--- src/rtl/interp_job_scheduler.sv ---
// Purpose: round-robin job scheduler for two zoom-window requesters feeding one interpolation engine,
//          with a job FIFO, source-image range check, O_VALID beat counting and a stall watchdog.
// Latency: accept at E0, pop at E1, eng_start high E1..E2; range error done pulse E1..E2; done one cycle after last beat.
// Backpressure: reqN_ready drops while the job FIFO is full; only the arbitration winner sees ready.
//
// Ports:
//   clk, RST                     clock (rising edge), asynchronous active-high reset
//   req0_* / req1_*              valid/ready job requests: h0, v0 (6b origin), sw, sh (4b step, 1/16 px)
//   eng_start                    one-cycle START pulse to the engine
//   eng_h0/v0/sw/sh              registered job parameters, change only when a job is popped
//   eng_o_valid                  engine output beat, counted only while running a job
//   done_valid/done_src/done_code one-cycle completion: requester id, 0=OK 1=range error 2=timeout
//   busy                         FIFO non-empty or a job in flight
module interp_job_scheduler #(
    parameter int DEPTH   = 4,
    parameter int NPIX    = 289,
    parameter int TIMEOUT = 1023
) (
    input  logic       clk,
    input  logic       RST,
    input  logic       req0_valid,
    output logic       req0_ready,
    input  logic [5:0] req0_h0,
    input  logic [5:0] req0_v0,
    input  logic [3:0] req0_sw,
    input  logic [3:0] req0_sh,
    input  logic       req1_valid,
    output logic       req1_ready,
    input  logic [5:0] req1_h0,
    input  logic [5:0] req1_v0,
    input  logic [3:0] req1_sw,
    input  logic [3:0] req1_sh,
    output logic       eng_start,
    output logic [5:0] eng_h0,
    output logic [5:0] eng_v0,
    output logic [3:0] eng_sw,
    output logic [3:0] eng_sh,
    input  logic       eng_o_valid,
    output logic       done_valid,
    output logic       done_src,
    output logic [1:0] done_code,
    output logic       busy
);

    localparam int AW = $clog2(DEPTH);
    localparam logic [AW:0] PTR_ONE = 1;

    localparam logic [1:0] S_IDLE   = 2'd0;
    localparam logic [1:0] S_LAUNCH = 2'd1;
    localparam logic [1:0] S_RUN    = 2'd2;

    localparam logic [1:0] CODE_OK    = 2'd0;
    localparam logic [1:0] CODE_RANGE = 2'd1;
    localparam logic [1:0] CODE_TMO   = 2'd2;

    localparam logic [8:0] BEAT_LAST = 9'(NPIX - 1);
    localparam logic [9:0] WD_LAST   = 10'(TIMEOUT - 1);

    // FIFO entry layout: {src, h0, v0, sw, sh}
    logic [20:0] r_mem [DEPTH];
    logic [AW:0] r_wr_ptr;
    logic [AW:0] r_rd_ptr;

    logic        r_last;
    logic [1:0]  r_state;
    logic [5:0]  r_h0;
    logic [5:0]  r_v0;
    logic [3:0]  r_sw;
    logic [3:0]  r_sh;
    logic        r_src;
    logic [8:0]  r_beats;
    logic [9:0]  r_wd;
    logic        r_done_vld;
    logic        r_done_src;
    logic [1:0]  r_done_code;

    logic        w_full;
    logic        w_empty;
    logic        w_grant0;
    logic        w_grant1;
    logic        w_push;
    logic [20:0] w_push_dat;
    logic        w_pop;
    logic [20:0] w_head;
    logic [6:0]  w_hsum;
    logic [6:0]  w_vsum;
    logic        w_range_err;

    assign w_empty = (r_wr_ptr == r_rd_ptr);
    assign w_full  = (r_wr_ptr[AW] != r_rd_ptr[AW]) &&
                     (r_wr_ptr[AW-1:0] == r_rd_ptr[AW-1:0]);

    // Round-robin: with both requesting, the one not granted last time wins.
    assign w_grant0 = req0_valid & (~req1_valid | r_last);
    assign w_grant1 = req1_valid & (~req0_valid | ~r_last);

    // Ready is held low during reset so no handshake can be seen mid-reset.
    assign req0_ready = w_grant0 & ~w_full & ~RST;
    assign req1_ready = w_grant1 & ~w_full & ~RST;

    assign w_push     = req0_ready | req1_ready;
    assign w_push_dat = w_grant1 ? {1'b1, req1_h0, req1_v0, req1_sw, req1_sh}
                                 : {1'b0, req0_h0, req0_v0, req0_sw, req0_sh};

    // Pop only reads registered FIFO contents, so a push and pop on an empty FIFO cannot coincide.
    assign w_pop  = (r_state == S_IDLE) & ~w_empty;
    assign w_head = r_mem[r_rd_ptr[AW-1:0]];

    // The engine samples up to origin + step; anything beyond pixel 62 would read outside the 64x64 source.
    assign w_hsum      = {1'b0, w_head[19:14]} + {3'b000, w_head[7:4]};
    assign w_vsum      = {1'b0, w_head[13:8]}  + {3'b000, w_head[3:0]};
    assign w_range_err = (w_hsum > 7'd62) | (w_vsum > 7'd62);

    always_ff @(posedge clk) begin
        if (w_push) begin
            r_mem[r_wr_ptr[AW-1:0]] <= w_push_dat;
        end
    end

    always_ff @(posedge clk or posedge RST) begin
        if (RST) begin
            r_wr_ptr    <= '0;
            r_rd_ptr    <= '0;
            r_last      <= 1'b1;
            r_state     <= S_IDLE;
            r_h0        <= '0;
            r_v0        <= '0;
            r_sw        <= '0;
            r_sh        <= '0;
            r_src       <= 1'b0;
            r_beats     <= '0;
            r_wd        <= '0;
            r_done_vld  <= 1'b0;
            r_done_src  <= 1'b0;
            r_done_code <= CODE_OK;
        end else begin
            r_done_vld <= 1'b0;

            if (w_push) begin
                r_wr_ptr <= r_wr_ptr + PTR_ONE;
                r_last   <= w_grant1;
            end

            case (r_state)
                S_IDLE: begin
                    if (w_pop) begin
                        r_rd_ptr <= r_rd_ptr + PTR_ONE;
                        r_src    <= w_head[20];
                        r_h0     <= w_head[19:14];
                        r_v0     <= w_head[13:8];
                        r_sw     <= w_head[7:4];
                        r_sh     <= w_head[3:0];
                        if (w_range_err) begin
                            r_done_vld  <= 1'b1;
                            r_done_src  <= w_head[20];
                            r_done_code <= CODE_RANGE;
                        end else begin
                            r_state <= S_LAUNCH;
                        end
                    end
                end
                S_LAUNCH: begin
                    r_beats <= '0;
                    r_wd    <= '0;
                    r_state <= S_RUN;
                end
                S_RUN: begin
                    // A beat on the same edge as the watchdog expiry takes priority.
                    if (eng_o_valid) begin
                        r_beats <= r_beats + 9'd1;
                        r_wd    <= '0;
                        if (r_beats == BEAT_LAST) begin
                            r_done_vld  <= 1'b1;
                            r_done_src  <= r_src;
                            r_done_code <= CODE_OK;
                            r_state     <= S_IDLE;
                        end
                    end else if (r_wd == WD_LAST) begin
                        r_done_vld  <= 1'b1;
                        r_done_src  <= r_src;
                        r_done_code <= CODE_TMO;
                        r_state     <= S_IDLE;
                    end else begin
                        r_wd <= r_wd + 10'd1;
                    end
                end
                default: begin
                    r_state <= S_IDLE;
                end
            endcase
        end
    end

    assign eng_start = (r_state == S_LAUNCH);
    assign eng_h0    = r_h0;
    assign eng_v0    = r_v0;
    assign eng_sw    = r_sw;
    assign eng_sh    = r_sh;
    assign done_valid = r_done_vld;
    assign done_src   = r_done_src;
    assign done_code  = r_done_code;
    assign busy       = ~w_empty | (r_state != S_IDLE);

endmodule

--- config.mk ---
export PLATFORM = ihp-sg13g2
export DESIGN_NAME = interp_job_scheduler
export DESIGN_NICKNAME = d
export VERILOG_FILES = /design/src/rtl/interp_job_scheduler.sv
export SDC_FILE = /design/constraint.sdc
export NUM_CORES = 1
export LEC_CHECK = 0
export BUFFER_PORTS_ARGS = -buffer_cell sg13g2_buf_2
export CAP_MARGIN = 10
export CORE_ASPECT_RATIO = 1.1
export CORE_UTILIZATION = 45
export CTS_CLUSTER_SIZE = 6
export DETAILED_ROUTE_END_ITERATION = 6
export PLACE_DENSITY_LB_ADDON = 0.1
export SETUP_SLACK_MARGIN = 0.5
export SYNTH_ARGS = -nofsm -noshare
export SYNTH_HDL_FRONTEND = slang
export SYNTH_SLANG_ARGS = --single-unit
--- constraint.sdc ---
create_clock -name clk -period 1.85 [get_ports clk]
set_input_delay 0.37 -clock clk [delete_from_list [all_inputs] [get_ports clk]]
set_output_delay 0.37 -clock clk [all_outputs]
set_load 0.01 [all_outputs]
### After elaboration in Yosys (flattened, before gate mapping)

Memories as Yosys holds them, arrays and structs flattened.
Index checks and enable logic that the tools add are counted.

| word-level totals | value |
|---|---|
| bits in registers | 53 |
| bits in latches | 0 |
| memory bits (writable) | 84 |
| memory bits (read-only) | 0 |
| bits of input ports | 45 |
| output and inout bits | 28 |
| word-level logic and storage cells | 96 |
| memories kept | 1 |

Memories:

| name | depth | bits a word | rd ports | clocked after Yosys merged registers in | wr ports | RTL line | text |
|---|---|---|---|---|---|---|---|
| r_mem | 4 | 21 | 1 | 0 | 1 | 60 | `logic [20:0] r_mem [DEPTH];` |

| operators by class | value |
|---|---|
| $add $sub $neg | 6 |
| multiply operators | 0 |
| div/mod/pow operators | 0 |
| $lt $le $gt $ge | 2 |
| eq/ne operators | 14 |
| shift operators | 0 |
| multiplexer cells | 31 |
| bitwise gates (word level) | 18 |
| reductions and logical operators | 10 |

Operator list:

| cell | count |
|---|---|
| two-way mux 21 bit | 1 |
| two-way mux 10 bit | 2 |
| case mux 10 bit (2 select lines) | 1 |
| two-way mux 2 bit | 9 |
| case mux 9 bit (2 select lines) | 1 |
| adder 6 x 4 -> 7 bit | 2 |
| > comparator 7 x 6 -> 1 bit (second input constant) | 2 |
| two-way mux 1 bit | 12 |
| adder 10 x 1 -> 10 bit (second input constant) | 1 |
| equality test 10 bit (second input constant) | 1 |
| adder 9 x 1 -> 9 bit (second input constant) | 1 |
| equality test 9 bit (second input constant) | 1 |
| two-way mux 9 bit | 1 |
| inequality test 3 bit (second input constant) | 3 |
| inequality test 2 bit (second input constant) | 4 |
| AND 1 bit | 7 |
| adder 3 x 1 -> 3 bit (second input constant) | 2 |
| NOT 1 bit | 6 |
| case mux 2 bit (3 select lines) | 1 |
| AND reduction 2 bit | 3 |
| nonzero test 2 bit | 3 |
| bitwise OR 1 bit | 5 |
| AND reduction 5 bit | 1 |
| case mux 1 bit (2 select lines) | 2 |
| other kinds (9) | 9 |

### Longest topological paths before layout

Gate-level depths: netlist of the first run.

| logic depth | value |
|---|---|
| depth in word-level cells | 8 |
| gate-level depth with buffers | 10 |
| mapped depth without buffers | 7 |

### Worst setup path after synthesis of the first run

OpenSTA, ideal clock, no wires.

| timing | value |
|---|---|
| path type | input to register |
| from | input eng_o_valid |
| to | register r_beats[8] |
| library setup time | 0.123 ns |
| arrival time | 1.374 ns |
| slack | 0.353 ns |
| stages on the path | 9 |
| cells stage by stage | buf_1 > a21o_1 > buf_4 > and4_1 > and3_1 > buf_2 > nand4_1 > xor2_1 > nor2_1 |

| between the ends | value |
|---|---|
| cells in the longest elaborated chain, start to end | 2 |

RTL lines:

| element | RTL line | text |
|---|---|---|
| start, declared | 38 | `input logic eng_o_valid,` |
| inequality test 2 bit (no source line) | -- |  |
| AND reduction 2 bit (no source line) | -- |  |
| end signal, assigned | 170 | `r_beats <= r_beats + 9'd1;` |
| end, declared | 71 | `logic [8:0] r_beats;` |

Every way passes these cells.
A chain may end at the register's enable or synchronous reset.

### Final worst setup path of the first run

| timing | value |
|---|---|
| from | register r_rd_ptr[0] |
| to | register r_last |

| between the ends | value |
|---|---|
| cells in the longest elaborated chain, start to end | 6 |
| elaborated cells on any way between the ends | 8 |
| those cells by class | 1 x eq/ne; 6 x bitwise; 1 x reduce/logical |

RTL lines:

| element | RTL line | text |
|---|---|---|
| start, declared | 62 | `logic [AW:0] r_rd_ptr;` |
| start signal, assigned | 147 | `r_rd_ptr <= r_rd_ptr + PTR_ONE;` |
| equality test 2 bit * | 91 | `(r_wr_ptr[AW-1:0] == r_rd_ptr[AW-1:0]);` |
| logical AND 1 bit * | 90 | `assign w_full = (r_wr_ptr[AW] != r_rd_ptr[AW]) &&` |
| NOT 1 bit * | 98, 99 |  |
| AND 1 bit (on tied branches) (2 in series) | 98, 99 |  |
| bitwise OR 1 bit * | 101 | `assign w_push = req0_ready \| req1_ready;` |
| end signal, assigned | 141 | `r_last <= w_grant1;` |
| end, declared | 64 | `logic r_last;` |

Every way passes the cells marked *; elsewhere a longest branch is shown, timed or not.

==> results.cfg, run 1 <==
[timing]
setup_tns_ns = 0
drv_slew = 0
setup_viol = 0
relSlewSlack_pct = 89.2
worstMarginPinSlew_ns = 0.270
drv_fanout = 1
rsz0062_at_grt = yes
fin_skew_ns = 0.00703
fin_crit_sh_pct = 93.4
max_freq_ghz = 0.579
hold_violations = 0
min_period_ns = 1.73
timing.hold.ws_ns = 0.219

[setup_path]
crit_buf_inv = 13
r2r_start = r_rd_ptr[0]
endpoint_kind = flip-flop
critPathTopFamily = buffers and inverters
cp_cell_sequence = xor2_1, nor2_2, a21oi_2, buf_1, buf_1, buf_1, buf_1, buf_2, buf_1, buf_1, buf_1, buf_1, buf_1, buf_1, buf_1, buf_2, a21oi_2, nor2_2
start_kind = flip-flop
criticalPathCategory = reg -> reg
startpoint = r_rd_ptr[0]
arrival_ns = 1.98
reg2reg_to = r_last
crit_path_frequent_cell = buf_1
cpMaxStageDelayCell = dfrbpq_2
ff2ff_setup_slack_ns = 0.12
cp_slowest_stage_delay_ns = 0.21
r2r_cells = 18
crit_fanout = 4
critPathRequiredTime_ns = 2.10

[min_path]
hp-start = req0_valid
hold_path_depth = 3
hp-class = in -> reg
hold-path-endpoint = r_last

[detailed_routing]
wl_per_cell_microns = 28.0
drt-total-wl_mm = 21.3
first_pass_iters = 4
vias = 4364
vias_per_cell = 5.73
drt_iter0_drc = 165
drcViolationCount = 0
ant_nets = 0

[run_status]
outcome = complete, but fails checks
violations = fanout limit

[place]
dp_cells = 647
dp_hpwl_mm = 15.2
port_buffers = 72
place_congestion = 0.501

[logic_synthesis]
ys_ff_latch = 137
synth_ff_type = dfrbpq_1
synth.cell_area_sq_um = 11800
synth_warnings = 1
synth_area_leader_cell = dfrbpq_1
synth-seq-area-share_pct = 56.7
ys_types = 34
yosys-top-cells-area = dfrbpq_1 57%, mux2_1 19%, mux4_1 6.8%
avgSynthCellArea_sq_um = 24.6
synthCells = 481
synth_top_area_share_pct = 56.7

[pwr]
powerDensity_nw_per_um2 = 926
total_power_mw = 14.6
p_leak_nw = 755
vdd_drop_max_v = 0.00757

[floorplanning]
start_util_pct = 46.2
fp.dieW_microns = 190
num_rows = 44
die_h_microns = 205
taps = 0
core_sq_um = 25600
io_pins = 73
die_area_sq_um = 38900

[clock_tree]
clock_latency_ns = 0.37
htree_levels = 5
cts_root_buf = buf_8
cts_hold_buffers = 0
clockBufferDepth = 3
cts_tree = done
cts-buffers-inserted = 49
clk_pin_slew_ns = 0.02
cts.sinks = 137

[finish]
drive_above_1_share_pct = 25.2
instances_no_fill = 762
nets = 799
area_growth_pct = 33.2
final_cell_mix = 130 x dfrbpq_1, 121 x mux2_1, 86 x buf_2
nFillCells = 1248
final_common_cell = dfrbpq_1
diodes = 0
final_core_util_pct = 61.5

[grt]
grt_usage_pct = 7.38
grt_pass1_vias = 4699
grt_max_degree = 17
antenna_found_initial = 0
grt_pass1_wl_mm = 32.3
overflow = 0

[job]
drv_cap = 0
[kinds of logic (layout without fill, tap and decap cells)]
group	count (synthesis)	in the layout	synth area share, %
multiplexers	143	143	25.5
flip-flops	137	137	56.7
AND/OR/NAND/NOR	96	96	7.10
buffers and inverters	46	244	4.76
AO/OA/AOI/OAI	35	35	3.02
XOR/XNOR	23	23	2.82
other	1	84	0.0614
[sequential cells by signal, summed over array words and instances, names as in the netlist]
register,cells
done_code,2
done_src,1
done_valid,1
eng_h0,6
eng_sh,4
eng_sw,4
eng_v0,6
r_beats,9
r_last,1
r_mem,84
r_rd_ptr,3
r_src,1
r_state,2
r_wd,10
r_wr_ptr,3
[cells in the mapped netlist (6+ instances only)]
cell type	n
dfrbpq_1	137
mux2_1	121
nand2_1	22
nor2_1	22
mux4_1	21
o21ai_1	17
nand3_1	13
buf_2	12
inv_1	12
xnor2_1	12
xor2_1	11
buf_1	10
a21oi_1	8
buf_4	6
nor4_1	6
[what timing repair did]
item	in CTS	in global routing
setup buffers	42	14
resized for setup	43	42
setup endpoints to repair	110	112
hold endpoints to repair	0	0
pin swaps	6	11
[worst max-delay path by stage]
stage,endpoint,slack (ns),cells after the start
3_5_place_dp,done_src,0.10,8
4_1_cts,done_src,0.29,9
2_1_floorplan,done_src,0.46,9
3_3_place_gp,done_src,0.14,8
6_report,r_last,0.12,18
5_1_grt,r_last,0.06,18
[power by group]
part | internal [mW] | switching (mW) | total [mW]
sequential | 5.90 | 0.536 | 6.43
clock | 2.58 | 1.07 | 3.65
combinational | 2.79 | 1.72 | 4.50
total | 11.3 | 3.32 | 14.6
[per-stage QoR]
stage / setup slack, ns / cell area (sq um)
CTS: 0.288 / 15200
finish: 0.122 / 15800
global placement: 0.145 / 13000
global route: 0.0582 / 15800
detailed placement: 0.101 / 13000
floorplan: 0.461 / 12500
[area by class of cell]
cell class              instances  area, sq um  area share (%)
clock inverters                 9         49.0           0.311
repair buffers                173         2210            14.1
multi-input cells             297         4580            29.0
tie cells                      84          610            3.87
flip-flops and latches        137         6720            42.7
inverters                      12         70.8           0.449
clock buffers                  50         1510            9.59
[worst register-to-register path: cells and delay by family (launching register included)]
family                    cells  stage delay (ns)
buffers and inverters        13             0.99
DFF                           1             0.21
AOI/OAI and AO/OA             2             0.15
xor gates and xnor gates      1             0.14
and+or+nand+nor               2             0.12
[routing by layer]
metal   track usage, %  vias to the layer above  routed length (microns)
Metal1               -                     2322                        -
Metal2            19.7                     1999                    12500
Metal3            10.8                       43                     8570
Metal4               0                        0                      217
Metal5               0                        -                        0
No activity file was read; power rests on OpenSTA's default activity.
==> run 2, diff against run 1 <==
- CORE_UTILIZATION: 45 -> 50
==> results.cfg, run 2 (synthesis gave the netlist of run 1 again) <==
[place]
dp_cells = 650
place_congestion = 0.498
port_buffers = 72
dp_hpwl_mm = 15.2

[clock_tree]
cts_root_buf = buf_8
cts_tree = done
cts-buffers-inserted = 49
htree_levels = 5
cts_hold_buffers = 0
clock_latency_ns = 0.37
cts.sinks = 137
clk_pin_slew_ns = 0.02
clockBufferDepth = 3

[floorplanning]
io_pins = 73
fp.dieW_microns = 182
core_sq_um = 23200
die_h_microns = 196
start_util_pct = 51.1
taps = 0
die_area_sq_um = 35700
num_rows = 42

[setup_path]
crit_fanout = 4
cp_cell_sequence = xor2_1, nor2_2, a21oi_2, buf_1, buf_1, buf_1, buf_1, buf_1, buf_1, buf_1, buf_1, buf_1, buf_1, buf_1, buf_1, buf_1, a21oi_1, nor2_1
endpoint_kind = flip-flop
criticalPathCategory = reg -> reg
cp_slowest_stage_delay_ns = 0.22
crit_path_frequent_cell = buf_1
start_kind = flip-flop
arrival_ns = 1.95
critPathTopFamily = buffers and inverters
cpMaxStageDelayCell = dfrbpq_2
crit_buf_inv = 13
critPathRequiredTime_ns = 2.09

[pwr]
p_seq_share_pct = 43.3
total_power_mw = 14.8
powerDensity_nw_per_um2 = 929
vdd_drop_max_v = 0.0226
clkPwrFrac_pct = 24.7
p_leak_nw = 606
p_switching_mw = 3.41
power.share.combinational_pct = 32.1
p_int_mw = 11.4
swShare_pct = 22.9

[finish]
multiInputGateArea_sq_um = 4580
final_common_cell = dfrbpq_1
drive_above_1_share_pct = 26.1
diodes = 0
final_cell_mix = 130 x dfrbpq_1, 121 x mux2_1, 87 x buf_2
ff_latch_area_sq_um = 6720
instances_no_fill = 775
largest_register_ffs = 84
nets = 812
area_growth_pct = 35.1
nFillCells = 969

[grt]
overflow = 0
grt_usage_pct = 8.03
grt_pass1_vias = 4753
grt_pass1_wl_mm = 32.6
grt_max_degree = 17
antenna_found_initial = 0

[min_path]
hp-class = in -> reg

[job]
drv_cap = 0

[detailed_routing]
ant_nets = 0
drt-total-wl_mm = 21.9
drcViolationCount = 0
drt_iter0_drc = 198
first_pass_iters = 4
wl_per_cell_microns = 28.3
vias_per_cell = 5.77
vias = 4470

[timing]
hold_violations = 0
worstMarginPinSlew_ns = 0.318
rsz0062_at_grt = yes
max_freq_ghz = 0.584
fin_crit_sh_pct = 92.5
drv_slew = 0
drv_fanout = 1
relSlewSlack_pct = 87.3
fin_skew_ns = 0.00984
setup_viol = 0
setup_tns_ns = 0
min_period_ns = 1.71

[run_status]
violations = fanout limit
outcome = complete, but fails checks
[run 2: worst reg2reg max path, delay by kind of cell (launching register included)]
family | cells | stage delay (ns)
AOI/OAI and AO/OA | 2 | 0.16
xor gates and xnor gates | 1 | 0.13
buffers and inverters | 13 | 0.96
DFF | 1 | 0.22
and+or+nand+nor | 2 | 0.13
[run 2: path summary, 6_finish.rpt]
kind | startpoint | to | slack [ns] | depth (start not counted)
worst max-delay path | r_rd_ptr[0] | r_last | 0.14 | 18
worst min-delay path | req0_valid | r_last | 0.20 | 3
worst max register to register | r_rd_ptr[0] | r_last | 0.14 | 18
worst min register to register | r_last | r_last | 0.28 | 2
max in group asynchronous | RST | r_wr_ptr[0] | 1.05 | 4
min in group asynchronous | RST | r_rd_ptr[2] | 0.31 | 2
[run 2: timing repair]
item                                   in CTS  in global routing
setup buffers                              48                 18
setup endpoints to repair                 116                121
gates resized for setup                    60                 47
pin swaps                                  13                  7
endpoints found under the hold margin       0                  0
[run 2: power groups by stage]
| stage | clock network, mW | registers, mW | logic, mW |
|---|---|---|---|
| after floorplan | 0 | 6.25 | 3.04 |
| after global placement | 0 | 6.43 | 3.60 |
| after detailed placement | 0 | 6.45 | 3.63 |
| after CTS | 3.68 | 6.42 | 4.22 |
| after global routing | 3.84 | 6.54 | 5.12 |
| final | 3.66 | 6.43 | 4.76 |
[run 2: area by class of cell]
class / instances / share of cell area [%]
flip-flops and latches: 137 / 42.1
multi-input cells: 297 / 28.7
repair buffers: 186 / 15.2
clock buffers: 50 / 9.46
tie cells: 84 / 3.82
inverters: 12 / 0.454
clock inverters: 9 / 0.307
[run 2: metrics by stage]
step	hold WS [ns]	util, %	worst slack (ns)	instance area [sq um]
floorplan	0.259	-	0.461	12500
global placement	0.269	56.1	0.181	13000
detailed placement	0.276	56.1	0.104	13000
CTS	0.183	66.0	0.279	15300
global route	0.176	69.0	0.0334	16000
finish	0.201	69.0	0.138	16000
[run 2: per-layer routing]
| layer | global-route usage (%) | up-vias | wire [microns] |
|---|---|---|---|
| Metal4 | 0.126 | 0 | 435 |
| Metal1 | - | 2340 | - |
| Metal5 | 0 | - | 0 |
| Metal3 | 12.1 | 57 | 8810 |
| Metal2 | 21.0 | 2073 | 12700 |
==> run 3, diff against run 2 <==
- CORE_UTILIZATION: 50 -> 58
- CTS_BUF_LIST: default -> sg13g2_buf_4 sg13g2_buf_8 sg13g2_buf_16
- CTS_CLUSTER_DIAMETER: default -> 30
==> results.cfg, run 3 (synthesis gave the netlist of run 1 again) <==
[run_status]
outcome = complete, but fails checks
violations = fanout limit

[setup_path]
crit_fanout = 4
r2r_cells = 9
reg2reg_to = done_src
path_depth = 9
cp_slowest_stage_delay_ns = 0.25
ff2ff_setup_slack_ns = 0.25
start_kind = flip-flop
endpoint_kind = flip-flop
critPathTopFamily = compound AO/OA/AOI/OAI gates
crit_buf_inv = 2
cpMaxStageDelayCell = mux4_1
crit_path_frequent_cell = a221oi_1
critPathRequiredTime_ns = 2.09
cp_cell_sequence = buf_8, buf_16, mux4_1, o21ai_1, a21o_1, a221oi_1, a221oi_1, a21oi_2, mux2_1
arrival_ns = 1.84
criticalPathCategory = reg -> reg
r2r_start = r_rd_ptr[0]

[detailed_routing]
vias = 4531
dr_wl_metal3_mm = 8.72
ant_nets = 0
drcViolationCount = 0
metal4_wirelength_microns = 558
vias_per_cell = 6.00
drt-total-wl_mm = 22.4
drt_iter0_drc = 285
first_pass_iters = 4
metal2_length_mm = 13.1
wl_per_cell_microns = 29.7

[clock_tree]
cts_hold_buffers = 0
clock_latency_ns = 0.36
clk_pin_slew_ns = 0.02
cts-buffers-inserted = 49
htree_levels = 5
cts_tree = done
clockBufferDepth = 3
cts_root_buf = buf_8
cts.sinks = 137

[timing]
relSlewSlack_pct = 88.1
setup_viol = 0
min_period_ns = 1.60
rsz0062_at_grt = yes
drv_fanout = 1
timing.hold.ws_ns = 0.252
worstMarginPinSlew_ns = 0.299
hold_violations = 0
drv_slew = 0
fin_crit_sh_pct = 86.4
setup_tns_ns = 0
max_freq_ghz = 0.626
fin_skew_ns = 0.00789

[pwr]
powerDensity_nw_per_um2 = 928
total_power_mw = 14.6
p_leak_nw = 433
vdd_drop_max_v = 0.00983

[place]
place_congestion = 0.529
dp_hpwl_mm = 14.9
dp_cells = 650
port_buffers = 72

[floorplanning]
die_h_microns = 185
io_pins = 73
die_area_sq_um = 31600
start_util_pct = 59.1
core_sq_um = 20000
taps = 0
num_rows = 39
fp.dieW_microns = 171

[finish]
final_cell_mix = 130 x dfrbpq_1, 121 x mux2_1, 85 x buf_2
area_growth_pct = 32.8
nets = 792
instances_no_fill = 755
diodes = 0
final_common_cell = dfrbpq_1
largest_register_ffs = 84
drive_above_1_share_pct = 26.0

[min_path]
hold-path-endpoint = r_last
hp-start = req0_valid
hold_path_depth = 3
hp-class = in -> reg

[grt]
grt_usage_pct = 9.23
grt_pass1_vias = 4755
grt_pass1_wl_mm = 33.0
overflow = 0
grt_max_degree = 17
antenna_found_initial = 0

[job]
drv_cap = 0
## run 3: worst min-delay path, cell delays in order
cell	delay, ns
buf_2	0.08
a21oi_1	0.08
nor2_1	0.05
## run 3: layer usage
layer	track usage, %	up-vias	share of wire, %
Metal4	0	0	2.5
Metal5	0	-	0
Metal2	24.6	2141	59
Metal1	-	2311	-
Metal3	13.5	79	39
## run 3: area by class of cell
class	count	area (sq um)
clock buffers	49	1500
clock inverters	10	54.4
fillers	682	4320
inverters	12	67.1
multi-input cells	297	4580
flip-flops and latches	137	6720
tie cells	84	610
repair buffers	166	2170
## run 3: power by group
| part | switching (mW) | total (mW) | internal [mW] |
|---|---|---|---|
| clock | 1.07 | 3.65 | 2.57 |
| combinational | 1.79 | 4.48 | 2.69 |
| sequential | 0.549 | 6.45 | 5.90 |
## run 3: how the worst max path moves through the flow
| stage | start | to | slack [ns] |
|---|---|---|---|
| 6_report | r_rd_ptr[0] | done_src | 0.25 |
| 5_1_grt | r_rd_ptr[1] | r_mem[1][0] | 0.17 |
| 4_1_cts | r_rd_ptr[0] | req0_ready | 0.28 |
| 3_5_place_dp | r_rd_ptr[0] | done_src | -0.02 |
| 3_3_place_gp | r_wr_ptr[1] | r_mem[2][7] | 0.08 |
| 2_1_floorplan | r_rd_ptr[0] | done_src | 0.46 |
## run 3: metrics by stage
step           utilization, %  setup slack (ns)  cell area (sq um)
3_3_place_gp             64.9            0.0786              13000
4_1_cts                  76.0             0.285              15200
5_1_grt                  78.4             0.171              15700
2_1_floorplan               -             0.461              12500
3_5_place_dp             64.9           -0.0187              13000
6_report                 78.4             0.252              15700
## run 3: what timing repair did
item,in CTS,in global routing
setup endpoints to repair,104,118
resized for setup,57,38
setup buffers,35,11
pin swaps,9,12
